`src/rtl/sid_dp_sched_if.sv`:
```
// Job-issue bus between the SID scheduler and the shared voice/filter datapath.
//   dp_valid  : scheduler presents a job
//   dp_ready  : datapath accepts the presented job
//   dp_done   : datapath finished the outstanding job (one-cycle pulse)
//   dp_sid    : SID index of the job (0 = SID #1)
//   dp_op     : job code (0..2 voices, 3 filter, 4 output)
//   state_we  : filter state write enable for SID dp_sid
interface sid_dp_sched_if;
    logic       dp_valid;
    logic       dp_ready;
    logic       dp_done;
    logic       dp_sid;
    logic [2:0] dp_op;
    logic       state_we;

    modport master (
        output dp_valid, dp_sid, dp_op, state_we,
        input  dp_ready, dp_done
    );

    modport slave (
        input  dp_valid, dp_sid, dp_op, state_we,
        output dp_ready, dp_done
    );
endinterface

```
`src/rtl/sid_dp_sched.sv`:
```
// Time-multiplexing scheduler for the shared voice/filter datapath.
// On each accepted sample tick it walks SID #1 (and SID #2 when enabled)
// through VOICE1, VOICE2, VOICE3, FILTER, OUTPUT, issuing one job at a time
// and waiting for the datapath completion pulse before the next.
// Ports:
//   clk, rst     : clock, asynchronous active-high reset
//   tick         : sample strobe
//   sid2_en      : include SID #2 jobs (latched when a tick is accepted)
//   clr_overrun  : clears overrun flag and counter (wins over a new overrun)
//   dp           : job-issue bus (master side)
//   busy         : a sample sequence is in progress
//   sample_done  : one-cycle pulse after the last job of a sample completed
//   overrun      : sticky, a tick arrived while busy
//   overrun_cnt  : saturating count of dropped ticks
module sid_dp_sched #(
    parameter int NJOB  = 5,
    parameter int OVR_W = 8
) (
    input  logic               clk,
    input  logic               rst,
    input  logic               tick,
    input  logic               sid2_en,
    input  logic               clr_overrun,
    sid_dp_sched_if.master     dp,
    output logic               busy,
    output logic               sample_done,
    output logic               overrun,
    output logic [OVR_W-1:0]   overrun_cnt
);

    localparam logic [2:0] LAST_OP   = 3'(NJOB - 1);
    localparam logic [2:0] FILTER_OP = 3'd3;

    typedef enum logic [1:0] {
        ST_IDLE  = 2'd0,
        ST_ISSUE = 2'd1,
        ST_WAIT  = 2'd2
    } state_t;

    state_t             state_r;
    state_t             state_nxt_s;
    logic               busy_r;
    logic               sid_r;
    logic [2:0]         op_r;
    logic               sid2_r;
    logic               sample_done_r;
    logic               overrun_r;
    logic [OVR_W-1:0]   overrun_cnt_r;
    logic               valid_s;
    logic               we_s;
    logic               job_done_s;
    logic               last_job_s;
    logic               tick_ovr_s;

    function automatic logic [OVR_W-1:0] sat_inc(input logic [OVR_W-1:0] v);
        if (&v) begin
            return v;
        end else begin
            return v + OVR_W'(1);
        end
    endfunction

    // Completion of the outstanding job; the last job is OUTPUT of SID #2,
    // or OUTPUT of SID #1 when SID #2 was not enabled at tick time.
    assign job_done_s = (state_r == ST_WAIT) & dp.dp_done;
    assign last_job_s = (op_r == LAST_OP) & (sid_r | ~sid2_r);
    // Any tick seen outside IDLE is dropped, including one coinciding with
    // the final completion (state is still WAIT then).
    assign tick_ovr_s = tick & (state_r != ST_IDLE);

    // State register, plus busy registered from the next state
    always_ff @(posedge clk or posedge rst) begin
        if (rst) begin
            state_r <= ST_IDLE;
            busy_r  <= 1'b0;
        end else begin
            state_r <= state_nxt_s;
            busy_r  <= (state_nxt_s != ST_IDLE);
        end
    end

    // Next-state logic
    always_comb begin
        state_nxt_s = state_r;
        case (state_r)
            ST_IDLE: begin
                if (tick) begin
                    state_nxt_s = ST_ISSUE;
                end else begin
                    state_nxt_s = ST_IDLE;
                end
            end
            ST_ISSUE: begin
                // dp_valid is high throughout ISSUE, so ready alone completes the handshake
                if (dp.dp_ready) begin
                    state_nxt_s = ST_WAIT;
                end else begin
                    state_nxt_s = ST_ISSUE;
                end
            end
            ST_WAIT: begin
                if (dp.dp_done) begin
                    if (last_job_s) begin
                        state_nxt_s = ST_IDLE;
                    end else begin
                        state_nxt_s = ST_ISSUE;
                    end
                end else begin
                    state_nxt_s = ST_WAIT;
                end
            end
            default: begin
                state_nxt_s = ST_IDLE;
            end
        endcase
    end

    // Output decode from registered state
    always_comb begin
        valid_s = 1'b0;
        we_s    = 1'b0;
        case (state_r)
            ST_ISSUE: begin
                valid_s = 1'b1;
            end
            ST_WAIT: begin
                we_s = dp.dp_done & (op_r == FILTER_OP);
            end
            default: begin
                valid_s = 1'b0;
                we_s    = 1'b0;
            end
        endcase
    end

    // Job pointer: reset to (0,0) on an accepted tick, advanced on each completion
    always_ff @(posedge clk or posedge rst) begin
        if (rst) begin
            sid_r  <= 1'b0;
            op_r   <= 3'd0;
            sid2_r <= 1'b0;
        end else if ((state_r == ST_IDLE) && tick) begin
            sid_r  <= 1'b0;
            op_r   <= 3'd0;
            sid2_r <= sid2_en;
        end else if (job_done_s && !last_job_s) begin
            if (op_r == LAST_OP) begin
                sid_r <= 1'b1;
                op_r  <= 3'd0;
            end else begin
                op_r <= op_r + 3'd1;
            end
        end
    end

    // Sample completion pulse, one cycle after the final dp_done
    always_ff @(posedge clk or posedge rst) begin
        if (rst) begin
            sample_done_r <= 1'b0;
        end else begin
            sample_done_r <= job_done_s & last_job_s;
        end
    end

    // Overrun flag and saturating counter; clear has priority
    always_ff @(posedge clk or posedge rst) begin
        if (rst) begin
            overrun_r     <= 1'b0;
            overrun_cnt_r <= '0;
        end else if (clr_overrun) begin
            overrun_r     <= 1'b0;
            overrun_cnt_r <= '0;
        end else if (tick_ovr_s) begin
            overrun_r     <= 1'b1;
            overrun_cnt_r <= sat_inc(overrun_cnt_r);
        end
    end

    assign dp.dp_valid = valid_s;
    assign dp.dp_sid   = sid_r;
    assign dp.dp_op    = op_r;
    assign dp.state_we = we_s;
    assign busy        = busy_r;
    assign sample_done = sample_done_r;
    assign overrun     = overrun_r;
    assign overrun_cnt = overrun_cnt_r;

endmodule

```
`src/flat_wrapper.sv`:
```
// flat-port wrapper written by rule: the top's interface ports become plain ports
module sid_dp_sched_flat 
#(
    parameter int NJOB  = 5,
    parameter int OVR_W = 8
)
  (clk, rst, tick, sid2_en, clr_overrun, busy, sample_done, overrun, overrun_cnt, dp_dp_valid, dp_dp_sid, dp_dp_op, dp_state_we, dp_dp_ready, dp_dp_done);
  sid_dp_sched_if dp_i ();
  input  logic clk;
  input  logic rst;
  input  logic tick;
  input  logic sid2_en;
  input  logic clr_overrun;
  output logic busy;
  output logic sample_done;
  output logic overrun;
  output logic [OVR_W-1:0] overrun_cnt;
  output wire logic [$bits(dp_i.dp_valid)-1:0] dp_dp_valid;
  output wire logic [$bits(dp_i.dp_sid)-1:0] dp_dp_sid;
  output wire logic [$bits(dp_i.dp_op)-1:0] dp_dp_op;
  output wire logic [$bits(dp_i.state_we)-1:0] dp_state_we;
  input wire logic [$bits(dp_i.dp_ready)-1:0] dp_dp_ready;
  input wire logic [$bits(dp_i.dp_done)-1:0] dp_dp_done;
  assign dp_dp_valid = dp_i.dp_valid;
  assign dp_dp_sid = dp_i.dp_sid;
  assign dp_dp_op = dp_i.dp_op;
  assign dp_state_we = dp_i.state_we;
  assign dp_i.dp_ready = dp_dp_ready;
  assign dp_i.dp_done = dp_dp_done;
  sid_dp_sched #(.NJOB(NJOB), .OVR_W(OVR_W)) u_core (.clk(clk), .rst(rst), .tick(tick), .sid2_en(sid2_en), .clr_overrun(clr_overrun), .dp(dp_i), .busy(busy), .sample_done(sample_done), .overrun(overrun), .overrun_cnt(overrun_cnt));
endmodule
```
`config.mk`:
```
export PLATFORM = asap7
export DESIGN_NAME = sid_dp_sched_flat
export DESIGN_NICKNAME = d
export VERILOG_FILES = /design/src/rtl/sid_dp_sched_if.sv /design/src/rtl/sid_dp_sched.sv /design/src/flat_wrapper.sv
export SDC_FILE = /design/constraint.sdc
export NUM_CORES = 1
export LEC_CHECK = 0
export BUFFER_PORTS_ARGS = -buffer_cell BUFx2_ASAP7_75t_R
export CORE_MARGIN = 1
export CORE_UTILIZATION = 35
export CORNER = TC
export DETAILED_ROUTE_END_ITERATION = 7
export GPL_ROUTABILITY_DRIVEN = 0
export HOLD_SLACK_MARGIN = 12.0
export MAX_ROUTING_LAYER = M5
export PLACE_DENSITY = 0.64
export SLEW_MARGIN = 10
export SYNTH_ARGS = -nofsm -noshare
export SYNTH_HDL_FRONTEND = slang
export SYNTH_SLANG_ARGS = --single-unit
```
`constraint.sdc`:
```
# times in ps, capacitances in fF
create_clock -name clk -period 360 [get_ports clk]
set_input_delay 0 -clock clk [delete_from_list [all_inputs] [get_ports clk]]
set_output_delay 0 -clock clk [all_outputs]
set_load 2 [all_outputs]
```
==> impl_results.html, run 1 <==
<table>
<tr><th>Metric</th><th>Value</th></tr>
<tr><th colspan="2">CTS</th></tr>
<tr><td>Skew-Pair Late Insertion Delay</td><td>between 40 and 50 ps</td></tr>
<tr><td>Clock tree from TritonCTS</td><td>done</td></tr>
<tr><td>Buffer count from post-CTS setup fixing</td><td>0</td></tr>
<tr><td>Root buffer cell</td><td>BUFx2</td></tr>
<tr><td>Maximum clock insertion buffer count</td><td>2</td></tr>
<tr><td>Worst-path clk slew</td><td>just under 30 ps</td></tr>
<tr><td>Clock Sinks</td><td>18</td></tr>
<tr><td>H-tree lvl count</td><td>1</td></tr>
<tr><td>CTS-repair resized insts</td><td>0</td></tr>
<tr><td>Inserted Clock Buffers</td><td>3</td></tr>
<tr><th colspan="2">Floorplan</th></tr>
<tr><td>Vertical die dimension</td><td>between 8 and 9 um</td></tr>
<tr><td>Die Wd</td><td>about 8.4 um</td></tr>
<tr><td>Die Area</td><td>71.08 um^2</td></tr>
<tr><td>Cell row count</td><td>23</td></tr>
<tr><td>I/O pin total</td><td>24</td></tr>
<tr><td>Core Area</td><td>39.57 um^2</td></tr>
<tr><td>Initial Utilization</td><td>0.3659</td></tr>
<tr><th colspan="2">Routing</th></tr>
<tr><td>Wire length on M3</td><td>between 100 and 150 um</td></tr>
<tr><td>Wl on M2</td><td>between 100 and 150 um</td></tr>
<tr><td>M4 wire length</td><td>between 20 and 30 um</td></tr>
<tr><td>Avg WL per Cell</td><td>between 1 and 1.5 um</td></tr>
<tr><td>Via Count</td><td>1118</td></tr>
<tr><td>DRC marker count from the first detailed-route iteration</td><td>24</td></tr>
<tr><td>Uppermost metal layer occupied by signal nets</td><td>M5</td></tr>
<tr><td>Total Wirelength</td><td>between 200 and 300 um</td></tr>
<tr><td>Initial DRT Pass Iterations</td><td>2</td></tr>
<tr><td>Number of nets still failing antenna checks after routing</td><td>0</td></tr>
<tr><td>DRC errors left</td><td>0</td></tr>
<tr><td>Via density per instance</td><td>about 5.4</td></tr>
<tr><th colspan="2">Setup path</th></tr>
<tr><td>Worst Reg2Reg Path Length in Cells</td><td>4</td></tr>
<tr><td>Worst Path Max Fanout</td><td>5</td></tr>
<tr><td>Max stage delay on crit path</td><td>~73 ps</td></tr>
<tr><td>Arrival time at the worst endpoint</td><td>~270 ps</td></tr>
<tr><td>Setup crit start kind</td><td>flop</td></tr>
<tr><td>Reg-to-reg startpoint</td><td>u_core.state_r[1]</td></tr>
<tr><td>Data required time of the critical path</td><td>approximately 360 ps</td></tr>
<tr><td>Critical R2R Capture</td><td>u_core.overrun_cnt[5]</td></tr>
<tr><td>CP Class</td><td>flop to output pin</td></tr>
<tr><td>End of the critical path</td><td>dp_state_we</td></tr>
<tr><td>R2R Setup Slk</td><td>121 ps</td></tr>
<tr><td>Worst-path cell with the longest stage delay</td><td>DFFASRHQNx1</td></tr>
<tr><td>Cells along the critical path</td><td>INVx2 -&gt; OA211x2 -&gt; AOI211x1 -&gt; AND2x2 -&gt; BUFx2</td></tr>
<tr><td>Critical path origin</td><td>u_core.dp.dp_op[2]</td></tr>
<tr><td>Endpoint kind of the worst setup timing path</td><td>output pin</td></tr>
<tr><th colspan="2">Logic synthesis</th></tr>
<tr><td>Post-synth cell types</td><td>28</td></tr>
<tr><td>Sequential-to-total area share from yosys stat</td><td>0.4713</td></tr>
<tr><td>Count of synthesis-stage warnings from yosys</td><td>1</td></tr>
<tr><td>Count of mapped cells out of synthesis</td><td>105</td></tr>
<tr><td>Syn Area/Cell</td><td>around 0.14 um^2</td></tr>
<tr><td>Synth Cell Area</td><td>14.48 um^2</td></tr>
<tr><td>Synthesis-stage register bit count</td><td>18</td></tr>
<tr><th colspan="2">Outcome</th></tr>
<tr><td>Result of the run</td><td>completed</td></tr>
<tr><th colspan="2">Job</th></tr>
<tr><td>Max cap viols</td><td>0</td></tr>
<tr><th colspan="2">Timing</th></tr>
<tr><td>Maximum clock frequency</td><td>roughly 3800 MHz</td></tr>
<tr><td>Final setup violation count</td><td>0</td></tr>
<tr><td>Unrepaired setup endpoints after global routing</td><td>false</td></tr>
<tr><td>Final hold viol count</td><td>0</td></tr>
<tr><td>Final clock skew</td><td>around 2.2 ps</td></tr>
<tr><td>Max Slew Vio Count</td><td>0</td></tr>
<tr><td>Worst relative slew slack</td><td>0.5296</td></tr>
<tr><td>Final min period</td><td>about 270 ps</td></tr>
<tr><td>Worst-margin pin slew</td><td>approximately 150 ps</td></tr>
<tr><td>Sum Neg Setup Slack</td><td>0 ps</td></tr>
<tr><td>Final clock period utilization by the worst path</td><td>0.7386</td></tr>
<tr><th colspan="2">Hold path</th></tr>
<tr><td>Worst Min Path Start</td><td>tick</td></tr>
<tr><td>Class of the worst hold path</td><td>input port to flop</td></tr>
<tr><th colspan="2">Finish</th></tr>
<tr><td>ANT cells</td><td>0</td></tr>
<tr><td>Synth-to-layout area growth</td><td>33.13%</td></tr>
<tr><td>Count of nets after finishing</td><td>roughly 170</td></tr>
<tr><td>Layout cell share with drive strength beyond 1</td><td>0.3750</td></tr>
<tr><th colspan="2">Global route</th></tr>
<tr><td>Largest net degree at the start of global routing</td><td>19</td></tr>
<tr><td>Aggregate global-route resource usage</td><td>0.06510</td></tr>
<tr><td>Global-route wire length before repair</td><td>approximately 430 um</td></tr>
<tr><td>Grt total ovfl</td><td>0</td></tr>
<tr><td>Vias in the first global route</td><td>roughly 1000</td></tr>
<tr><th colspan="2">Pwr</th></tr>
<tr><td>Overall power after layout</td><td>~170 uW</td></tr>
<tr><td>Power per cell area</td><td>~9000 nW/um^2</td></tr>
<tr><td>Static Leak</td><td>between 10 and 15 nW</td></tr>
<tr><td>Worst IR Drop VDD</td><td>around 2.6 mV</td></tr>
<tr><th colspan="2">Placement</th></tr>
<tr><td>Number of buffers added on ports</td><td>23</td></tr>
<tr><td>Placed wire-length estimate after detailed placement</td><td>206 um</td></tr>
</table>
[cell usage after synthesis]
master / number / area share
OR2x2: 1 / 0.0060
AOI211x1: 2 / 0.024
DFFASRHQNx1: 18 / 0.47
BUFx2: 2 / 0.010
OA211x2: 4 / 0.032
OR4x1: 2 / 0.014
AND2x2: 4 / 0.024
OAI21x1: 3 / 0.024
TIEHIx1: 1 / 0.0030
AO21x1: 9 / 0.054
OA21x2: 3 / 0.021
OR5x1: 1 / 0.0081
NOR2x1: 2 / 0.012
AO32x1: 1 / 0.0081
AND3x2: 1 / 0.0070
OR3x1: 4 / 0.024
AND4x2: 1 / 0.0081
XOR2x2: 1 / 0.011
NAND3x1: 1 / 0.011
BUFx3: 1 / 0.0060
INVx2: 2 / 0.0081
AOI21x1: 5 / 0.040
NAND2x2: 1 / 0.010
AND3x1: 8 / 0.048
BUFx4f: 1 / 0.0081
NOR3x1: 1 / 0.011
NAND2x1: 6 / 0.036
INVx1: 19 / 0.057
[where the power goes]
part / internal (mW) / switching (mW)
sequential: 0.0564 / 0.0170
clock: 0.00872 / 0.0175
combinational: 0.0375 / 0.0364
[repair_timing]
item	CTS	global route
hold buffers	15	1
setup endpoints to repair	0	0
hold endpoints to repair	34	1
[per-layer routing]
metal / up-vias / global-route usage
M1: 440 / -
M2: 592 / 0.1077
M3: 68 / 0.09171
M4: 18 / 0.02101
M5: 0 / 0.02583
M6: 0 / -
M7: - / -
[worst min-delay path by stage]
stage,end,cells after the start
6_report,u_core.dp.dp_sid,4
5_1_grt,u_core.dp.dp_sid,4
4_1_cts,u_core.state_r[0],5
3_5_place_dp,u_core.state_r[1],2
3_3_place_gp,u_core.overrun_cnt[6],2
2_1_floorplan,u_core.state_r[1],1
[area by class of cell]
type	count	area [um^2]
Clock buffer	3	0.2187
Fill cell	228	20.30
Inverter	21	0.9477
Multi-Input combinational cell	61	6.313
Sequential cell	18	6.823
Tap cell	46	1.341
Tie cell	18	0.7873
Timing Repair Buffer	39	2.843
[worst max-delay path, delay by kind of cell, from the launching register on]
| kind | cells | cell delay [ps] |
|---|---|---|
| DFF | 1 | 73 |
| AOI/OAI and AO/OA | 2 | 70 |
| buffers and inverters | 2 | 41 |
| and+or+nand+nor | 1 | 37 |
[metrics by stage]
step | setup WS (ps) | util | cell area [um^2] | hold slack, ps | instances
6_report | 94.12 | 0.4871 | 19.27 | 15.20 | 206
4_1_cts | 91.92 | 0.4853 | 19.20 | 12.60 | 205
2_1_floorplan | 136.9 | - | 15.22 | 7.898 | 122
3_5_place_dp | 123.3 | 0.4521 | 17.89 | 26.67 | 187
5_1_grt | 81.81 | 0.4871 | 19.27 | 15.08 | 206
3_3_place_gp | 125.3 | 0.4521 | 17.89 | 26.37 | 187
[kinds of logic after synthesis]
logic type	count (synthesis)	synth area share
AO/OA/AOI/OAI	27	0.2044
XOR/XNOR	1	0.01108
flip-flops	18	0.4713
other	1	0.003021
AND/OR/NAND/NOR	33	0.2205
buffers and inverters	25	0.08963
[sequential cells by signal, indices dropped and copies added, names as in the netlist]
name                count
u_core.busy             1
u_core.dp.dp_op         3
u_core.dp.dp_sid        1
u_core.overrun          1
u_core.overrun_cnt      8
u_core.sample_done      1
u_core.sid2_r           1
u_core.state_r          2
[cells in the final DEF, fill, tap and decap left out, drive strengths merged]
cell	n
OA21	3
AO32	1
XOR2	1
OA211	4
OR3	4
INV	21
AO21	9
BUF	42
OR5	1
AND2	4
DFFASRHQN	18
AND4	1
NOR3	1
OR2	1
AOI21	5
NAND3	1
NOR2	2
AND3	9
TIEHI	18
OR4	2
OAI21	3
AOI211	2
NAND2	7
(Power assumes the default switching activity.)
==> inputs of run 2 (changes only) <==
PLACE_DENSITY = 0.66   (was 0.64)
clock period = 240 ps   (was 360 ps; I/O delays follow)
==> run 2 against run 1 <==
  * Non-clock buffer count up 16
  * Power is 73% higher
  * Sequential cell count unchanged
  * Register-to-register slack worse by 110 ps
  * Combinational power rose by 99%
  * Cell area increased by 8.2%
  * Core utilization rose by 4.0 points
==> impl_results.html, run 2 (same netlist as run 1, synthesis figures left out) <==
<table>
<tr><th>Metric</th><th>Value</th></tr>
<tr><th colspan="2">Routing</th></tr>
<tr><td>Via Count</td><td>approximately 1200</td></tr>
<tr><td>DRC marker count from the first detailed-route iteration</td><td>7</td></tr>
<tr><td>Avg WL per Cell</td><td>about 1.4 um</td></tr>
<tr><td>Total Wirelength</td><td>between 300 and 400 um</td></tr>
<tr><td>Initial DRT Pass Iterations</td><td>2</td></tr>
<tr><td>DRC errors left</td><td>0</td></tr>
<tr><td>Number of nets still failing antenna checks after routing</td><td>0</td></tr>
<tr><td>Via density per instance</td><td>roughly 5.4</td></tr>
<tr><th colspan="2">Outcome</th></tr>
<tr><td>Result of the run</td><td>completed</td></tr>
<tr><th colspan="2">Placement</th></tr>
<tr><td>Inst Count DP</td><td>197</td></tr>
<tr><td>Placed wire-length estimate after detailed placement</td><td>between 200 and 250 um</td></tr>
<tr><td>Number of buffers added on ports</td><td>23</td></tr>
<tr><td>Worst-case setup slack after placement</td><td>approximately 17 ps</td></tr>
<tr><th colspan="2">Timing</th></tr>
<tr><td>Worst-margin pin slew</td><td>roughly 150 ps</td></tr>
<tr><td>Final setup violation count</td><td>0</td></tr>
<tr><td>Final hold viol count</td><td>0</td></tr>
<tr><td>Final min period</td><td>~230 ps</td></tr>
<tr><td>Unrepaired setup endpoints after global routing</td><td>false</td></tr>
<tr><td>Final clock period utilization by the worst path</td><td>0.9569</td></tr>
<tr><td>Final clock skew</td><td>between 4 and 5 ps</td></tr>
<tr><td>Worst relative slew slack</td><td>0.5178</td></tr>
<tr><td>Sum Neg Setup Slack</td><td>0 ps</td></tr>
<tr><td>Max Slew Vio Count</td><td>0</td></tr>
<tr><td>Post-layout worst setup margin</td><td>between 10 and 15 ps</td></tr>
<tr><td>Hold WS</td><td>18.49 ps</td></tr>
<tr><td>Maximum clock frequency</td><td>around 4400 MHz</td></tr>
<tr><th colspan="2">CTS</th></tr>
<tr><td>CTS-repair resized insts</td><td>0</td></tr>
<tr><td>Worst-path clk slew</td><td>approximately 33 ps</td></tr>
<tr><td>Maximum clock insertion buffer count</td><td>2</td></tr>
<tr><td>Inserted Clock Buffers</td><td>3</td></tr>
<tr><td>Skew-Pair Late Insertion Delay</td><td>46 ps</td></tr>
<tr><td>Clock Sinks</td><td>18</td></tr>
<tr><td>Clock tree from TritonCTS</td><td>done</td></tr>
<tr><td>H-tree lvl count</td><td>1</td></tr>
<tr><td>Root buffer cell</td><td>BUFx2</td></tr>
<tr><th colspan="2">Setup path</th></tr>
<tr><td>CP Class</td><td>flop to output pin</td></tr>
<tr><td>Endpoint kind of the worst setup timing path</td><td>output pin</td></tr>
<tr><td>Max stage delay on crit path</td><td>71 ps</td></tr>
<tr><td>Worst Path Max Fanout</td><td>2</td></tr>
<tr><td>Reg-to-reg startpoint</td><td>u_core.overrun_cnt[6]</td></tr>
<tr><td>Critical path origin</td><td>u_core.dp.dp_op[2]</td></tr>
<tr><td>R2R Setup Slk</td><td>roughly 13 ps</td></tr>
<tr><td>Arrival time at the worst endpoint</td><td>230 ps</td></tr>
<tr><td>Data required time of the critical path</td><td>between 200 and 250 ps</td></tr>
<tr><td>Cells along the critical path</td><td>INVx2 -&gt; OA211x2 -&gt; AOI211x1 -&gt; AND2x2 -&gt; BUFx2</td></tr>
<tr><td>Critical R2R Capture</td><td>u_core.overrun_cnt[5]</td></tr>
<tr><td>Worst-path cell with the longest stage delay</td><td>DFFASRHQNx1</td></tr>
<tr><td>Setup crit start kind</td><td>flop</td></tr>
<tr><td>End of the critical path</td><td>dp_state_we</td></tr>
<tr><td>Worst Reg2Reg Path Length in Cells</td><td>4</td></tr>
<tr><th colspan="2">Pwr</th></tr>
<tr><td>Proportion of power drawn by the clock network</td><td>0.184</td></tr>
<tr><td>Switching Share</td><td>0.3831</td></tr>
<tr><td>Cell internal power dissipation</td><td>between 150 and 200 uW</td></tr>
<tr><td>Static Leak</td><td>between 15 and 20 nW</td></tr>
<tr><td>Reg power frac</td><td>0.326</td></tr>
<tr><td>Sw Pwr</td><td>roughly 110 uW</td></tr>
<tr><td>Share of power burned in combinational logic</td><td>0.491</td></tr>
<tr><td>Worst IR Drop VDD</td><td>3.897 mV</td></tr>
<tr><td>Power per cell area</td><td>~14000 nW/um^2</td></tr>
<tr><th colspan="2">Floorplan</th></tr>
<tr><td>Die Wd</td><td>approximately 8.4 um</td></tr>
<tr><td>Cell row count</td><td>23</td></tr>
<tr><td>Vertical die dimension</td><td>roughly 8.4 um</td></tr>
<tr><td>I/O pin total</td><td>24</td></tr>
<tr><td>Initial Utilization</td><td>0.3659</td></tr>
<tr><td>Core Area</td><td>roughly 40 um^2</td></tr>
<tr><td>Die Area</td><td>approximately 71 um^2</td></tr>
<tr><th colspan="2">Global route</th></tr>
<tr><td>Aggregate global-route resource usage</td><td>0.07549</td></tr>
<tr><td>Largest net degree at the start of global routing</td><td>19</td></tr>
<tr><td>Vias in the first global route</td><td>about 1200</td></tr>
<tr><td>Global-route wire length before repair</td><td>about 500 um</td></tr>
<tr><td>Grt total ovfl</td><td>0</td></tr>
<tr><th colspan="2">Hold path</th></tr>
<tr><td>Hold path depth</td><td>5</td></tr>
<tr><td>Class of the worst hold path</td><td>input port to flop</td></tr>
<tr><th colspan="2">Finish</th></tr>
<tr><td>Non-filler instance count after layout</td><td>approximately 220</td></tr>
<tr><td>Commonest cells after routing, fill and taps aside</td><td>BUFx2, INVx1, DFFASRHQNx1, TIEHIx1, BUFx3</td></tr>
<tr><td>Layout fillers</td><td>~230</td></tr>
<tr><td>Most common cell after layout, fill and taps aside</td><td>BUFx2</td></tr>
<tr><td>Number of flip-flops in the largest register</td><td>8</td></tr>
<tr><td>Layout cell share with drive strength beyond 1</td><td>0.4350</td></tr>
<tr><td>Count of nets after finishing</td><td>between 150 and 200</td></tr>
<tr><td>Synth-to-layout area growth</td><td>44.01%</td></tr>
<tr><td>ANT cells</td><td>0</td></tr>
<tr><th colspan="2">Job</th></tr>
<tr><td>Max cap viols</td><td>0</td></tr>
</table>
run 2: cell count changes in the layout (fill, tap and decap cells not counted), sizes merged:
cell  change
BUF      +17
run 2: through the flow:
step,power (mW),instance area [um^2],utilization
5_1_grt,0.3113,20.85,0.5269
3_5_place_dp,0.2276,18.76,0.4742
6_report,0.3000,20.85,0.5269
3_3_place_gp,0.2251,18.76,0.4742
2_1_floorplan,0.1994,15.22,-
4_1_cts,0.3010,20.85,0.5269
run 2: worst max-delay path, delay by kind of cell, from the launching register on:
| kind | cells | cell delay (ps) |
|---|---|---|
| buffers and inverters | 2 | 34 |
| AND/OR/NAND/NOR | 1 | 27 |
| AO/OA/AOI/OAI | 2 | 51 |
| flip-flops | 1 | 71 |
run 2: final cells by class:
| type | count | area [um^2] | share of cell area |
|---|---|---|---|
| Sequential cell | 18 | 6.823 | 0.3273 |
| Tap cell | 46 | 1.341 | 0.06434 |
| Timing Repair Buffer | 55 | 4.243 | 0.2035 |
| Multi-Input combinational cell | 61 | 6.313 | 0.3028 |
| Inverter | 21 | 0.9477 | 0.04545 |
| Tie cell | 18 | 0.7873 | 0.03776 |
| Clock buffer | 4 | 0.3937 | 0.01888 |
run 2: what timing repair did:
| action | in CTS | in global routing |
|---|---|---|
| endpoints found under the setup margin | 1 | 1 |
| setup buffers | 6 | 0 |
| hold buffers | 16 | 0 |
| endpoints found under the hold margin | 35 | 0 |
| cloned | 0 | 0 |
| pin swaps | 0 | 1 |
run 2: how the worst min path moves through the flow:
stage	slack, ps	endpoint	start
2_1_floorplan	8	u_core.state_r[1]	dp_dp_ready
3_3_place_gp	26	u_core.overrun_cnt[6]	clr_overrun
3_5_place_dp	26	u_core.overrun_cnt[6]	clr_overrun
4_1_cts	16	u_core.overrun_cnt[6]	clr_overrun
5_1_grt	20	u_core.dp.dp_op[0]	dp_dp_done
6_report	18	u_core.overrun_cnt[6]	clr_overrun
run 2: power by group through the flow:
stage / Combinational, mW / Clock [mW] / Sequential [mW]
global placement: 0.121 / 0 / 0.104
global route: 0.154 / 0.0580 / 0.0989
finish: 0.147 / 0.0551 / 0.0977
CTS: 0.147 / 0.0561 / 0.0980
detailed placement: 0.123 / 0 / 0.105
floorplan: 0.103 / 0 / 0.0968
run 2: metal layers:
metal  up-vias  wire length, um  global-route usage
M7           -                0                   -
M6           0                0                   -
M5           0               13             0.02583
M4          13               20             0.01621
M3          56              155              0.1218
M2         672              119              0.1178
M1         473                -                   -
==> inputs of run 3 (changes only) <==
CORE_UTILIZATION = 49   (was 35)
PLACE_DENSITY = 0.84   (was 0.66)
SETUP_SLACK_MARGIN = 50.0   (was default)
==> run 3 against run 2 <==
  * Hold slack got worse by 0.41 ps
  * Highest routed layer unchanged
  * Clock skew fell by 0.35 ps
  * Combinational power rose by 46%
  * Largest cell class unchanged
  * Clock power barely moved
==> impl_results.html, run 3 (same netlist as run 1, synthesis figures left out) <==
<table>
<tr><th>Metric</th><th>Value</th></tr>
<tr><th colspan="2">Outcome</th></tr>
<tr><td>Result of the run</td><td>completed</td></tr>
<tr><th colspan="2">Finish</th></tr>
<tr><td>ANT cells</td><td>0</td></tr>
<tr><td>Most common cell after layout, fill and taps aside</td><td>BUFx2</td></tr>
<tr><td>Post-route cell area</td><td>about 23 um^2</td></tr>
<tr><td>Count of nets after finishing</td><td>between 150 and 200</td></tr>
<tr><td>Layout cell share with drive strength beyond 1</td><td>0.5131</td></tr>
<tr><td>Number of flip-flops in the largest register</td><td>8</td></tr>
<tr><td>Synth-to-layout area growth</td><td>57.50%</td></tr>
<tr><td>Commonest cells after routing, fill and taps aside</td><td>BUFx2, BUFx3, DFFASRHQNx1, TIEHIx1, INVx1</td></tr>
<tr><th colspan="2">Timing</th></tr>
<tr><td>Final hold viol count</td><td>0</td></tr>
<tr><td>Maximum clock frequency</td><td>between 4000 and 5000 MHz</td></tr>
<tr><td>Final clock skew</td><td>about 3.9 ps</td></tr>
<tr><td>Final clock period utilization by the worst path</td><td>0.9453</td></tr>
<tr><td>Final min period</td><td>approximately 230 ps</td></tr>
<tr><td>Unrepaired setup endpoints after global routing</td><td>true</td></tr>
<tr><td>Worst-margin pin slew</td><td>between 100 and 150 ps</td></tr>
<tr><td>Worst relative slew slack</td><td>0.5339</td></tr>
<tr><td>Sum Neg Setup Slack</td><td>0 ps</td></tr>
<tr><td>Max Slew Vio Count</td><td>0</td></tr>
<tr><td>Final setup violation count</td><td>0</td></tr>
<tr><th colspan="2">Pwr</th></tr>
<tr><td>Static Leak</td><td>roughly 20 nW</td></tr>
<tr><td>Worst IR Drop VDD</td><td>between 9 and 10 mV</td></tr>
<tr><td>Power per cell area</td><td>16010 nW/um^2</td></tr>
<tr><th colspan="2">Routing</th></tr>
<tr><td>Initial DRT Pass Iterations</td><td>3</td></tr>
<tr><td>DRC errors left</td><td>0</td></tr>
<tr><td>Total Wirelength</td><td>~340 um</td></tr>
<tr><td>DRC marker count from the first detailed-route iteration</td><td>35</td></tr>
<tr><td>Via Count</td><td>1281</td></tr>
<tr><td>Avg WL per Cell</td><td>around 1.5 um</td></tr>
<tr><td>Number of nets still failing antenna checks after routing</td><td>0</td></tr>
<tr><td>Via density per instance</td><td>~5.6</td></tr>
<tr><th colspan="2">Setup path</th></tr>
<tr><td>Kind of cell adding the most delay to the critical path</td><td>flip-flops</td></tr>
<tr><td>Arrival time at the worst endpoint</td><td>approximately 230 ps</td></tr>
<tr><td>Cells along the critical path</td><td>INVx2 -&gt; OA211x2 -&gt; AOI211x1 -&gt; AND2x2 -&gt; BUFx2</td></tr>
<tr><td>CP Class</td><td>flop to output pin</td></tr>
<tr><td>Worst-path cell with the longest stage delay</td><td>DFFASRHQNx1</td></tr>
<tr><td>Data required time of the critical path</td><td>between 200 and 250 ps</td></tr>
<tr><td>Worst Path Max Fanout</td><td>2</td></tr>
<tr><td>Endpoint kind of the worst setup timing path</td><td>output pin</td></tr>
<tr><td>Critical path buffer and inverter count</td><td>2</td></tr>
<tr><td>Max stage delay on crit path</td><td>~70 ps</td></tr>
<tr><td>Setup crit start kind</td><td>flop</td></tr>
<tr><th colspan="2">Global route</th></tr>
<tr><td>Global-route wire length before repair</td><td>520 um</td></tr>
<tr><td>Vias in the first global route</td><td>1217</td></tr>
<tr><td>Largest net degree at the start of global routing</td><td>19</td></tr>
<tr><td>Grt total ovfl</td><td>0</td></tr>
<tr><td>Aggregate global-route resource usage</td><td>0.09156</td></tr>
<tr><th colspan="2">CTS</th></tr>
<tr><td>Root buffer cell</td><td>BUFx2</td></tr>
<tr><td>Inserted Clock Buffers</td><td>3</td></tr>
<tr><td>H-tree lvl count</td><td>1</td></tr>
<tr><td>Clock Sinks</td><td>18</td></tr>
<tr><td>Worst-path clk slew</td><td>around 33 ps</td></tr>
<tr><td>Clock tree from TritonCTS</td><td>done</td></tr>
<tr><td>Skew-Pair Late Insertion Delay</td><td>about 46 ps</td></tr>
<tr><td>Maximum clock insertion buffer count</td><td>2</td></tr>
<tr><th colspan="2">Job</th></tr>
<tr><td>Max cap viols</td><td>0</td></tr>
<tr><th colspan="2">Floorplan</th></tr>
<tr><td>Core Area</td><td>27.70 um^2</td></tr>
<tr><td>I/O pin total</td><td>24</td></tr>
<tr><td>Die Wd</td><td>around 7.4 um</td></tr>
<tr><td>Vertical die dimension</td><td>7.435 um</td></tr>
<tr><td>Cell row count</td><td>19</td></tr>
<tr><td>Initial Utilization</td><td>0.5226</td></tr>
<tr><td>Die Area</td><td>55.28 um^2</td></tr>
<tr><th colspan="2">Hold path</th></tr>
<tr><td>Class of the worst hold path</td><td>input port to flop</td></tr>
<tr><th colspan="2">Placement</th></tr>
<tr><td>Placed wire-length estimate after detailed placement</td><td>between 200 and 250 um</td></tr>
<tr><td>Number of buffers added on ports</td><td>23</td></tr>
<tr><td>Area after DPL</td><td>approximately 19 um^2</td></tr>
</table>
## run 3: tightest hold or removal path, stage by stage
cell and delay [ps]:
BUFx2 13, BUFx2 17, NAND2x1 10, OA21x2 25, AO21x1 19
## run 3: power breakdown
| group | switching (mW) | internal, mW | leakage [nW] |
|---|---|---|---|
| sequential | 0.0116 | 0.0843 | 2.72 |
| clock | 0.0286 | 0.0269 | 0.443 |
| combinational | 0.0944 | 0.119 | 17.0 |
## run 3: metrics by stage
step,hold slack [ps],instances,worst slack (ps),total power [mW],utilization
3_5_place_dp,27.10,188,10.51,0.2292,0.6684
2_1_floorplan,7.898,122,18.64,0.2032,-
6_report,18.08,229,13.12,0.3652,0.8232
4_1_cts,16.30,219,12.37,0.3102,0.7653
3_3_place_gp,26.10,188,14.10,0.2280,0.6684
5_1_grt,17.41,229,2.713,0.3772,0.8232
## run 3: final timing paths
path,to,slack (ps),from,depth (start not counted)
hold reg to reg,u_core.overrun,58,u_core.overrun,1
min in group asynchronous,u_core.overrun,20,rst,4
setup reg to reg,u_core.overrun_cnt[4],19,u_core.state_r[0],5
setup / recovery,dp_state_we,13,u_core.dp.dp_op[2],5
hold / removal,u_core.dp.dp_op[0],18,dp_dp_done,5
max in group asynchronous,u_core.busy,189,rst,4
## run 3: cell type report
class	count	area, um^2
Clock buffer	4	0.3937
Fill cell	111	4.899
Inverter	21	1.021
Multi-Input combinational cell	61	6.678
Sequential cell	18	6.823
Tap cell	38	1.108
Tie cell	18	0.7873
Timing Repair Buffer	69	5.992
## run 3: timing repair
item                                   4_1_cts  5_1_grt
endpoints found under the hold margin       34        0
setup buffers                               13       10
hold buffers                                14        0
pin swaps                                   17       10
gates resized for setup                      3       16
setup endpoints to repair                   18       21
## run 3: layer usage
layer  share of wire  vias up  track usage  wire, um
M7                 0        -            -         0
M2              0.33      688       0.1295       113
M5             0.041        0      0.02882        14
M3              0.55       74       0.1631       185
M6                 0        0            -         0
M4             0.074       19      0.01812        25
M1                 -      500            -         -
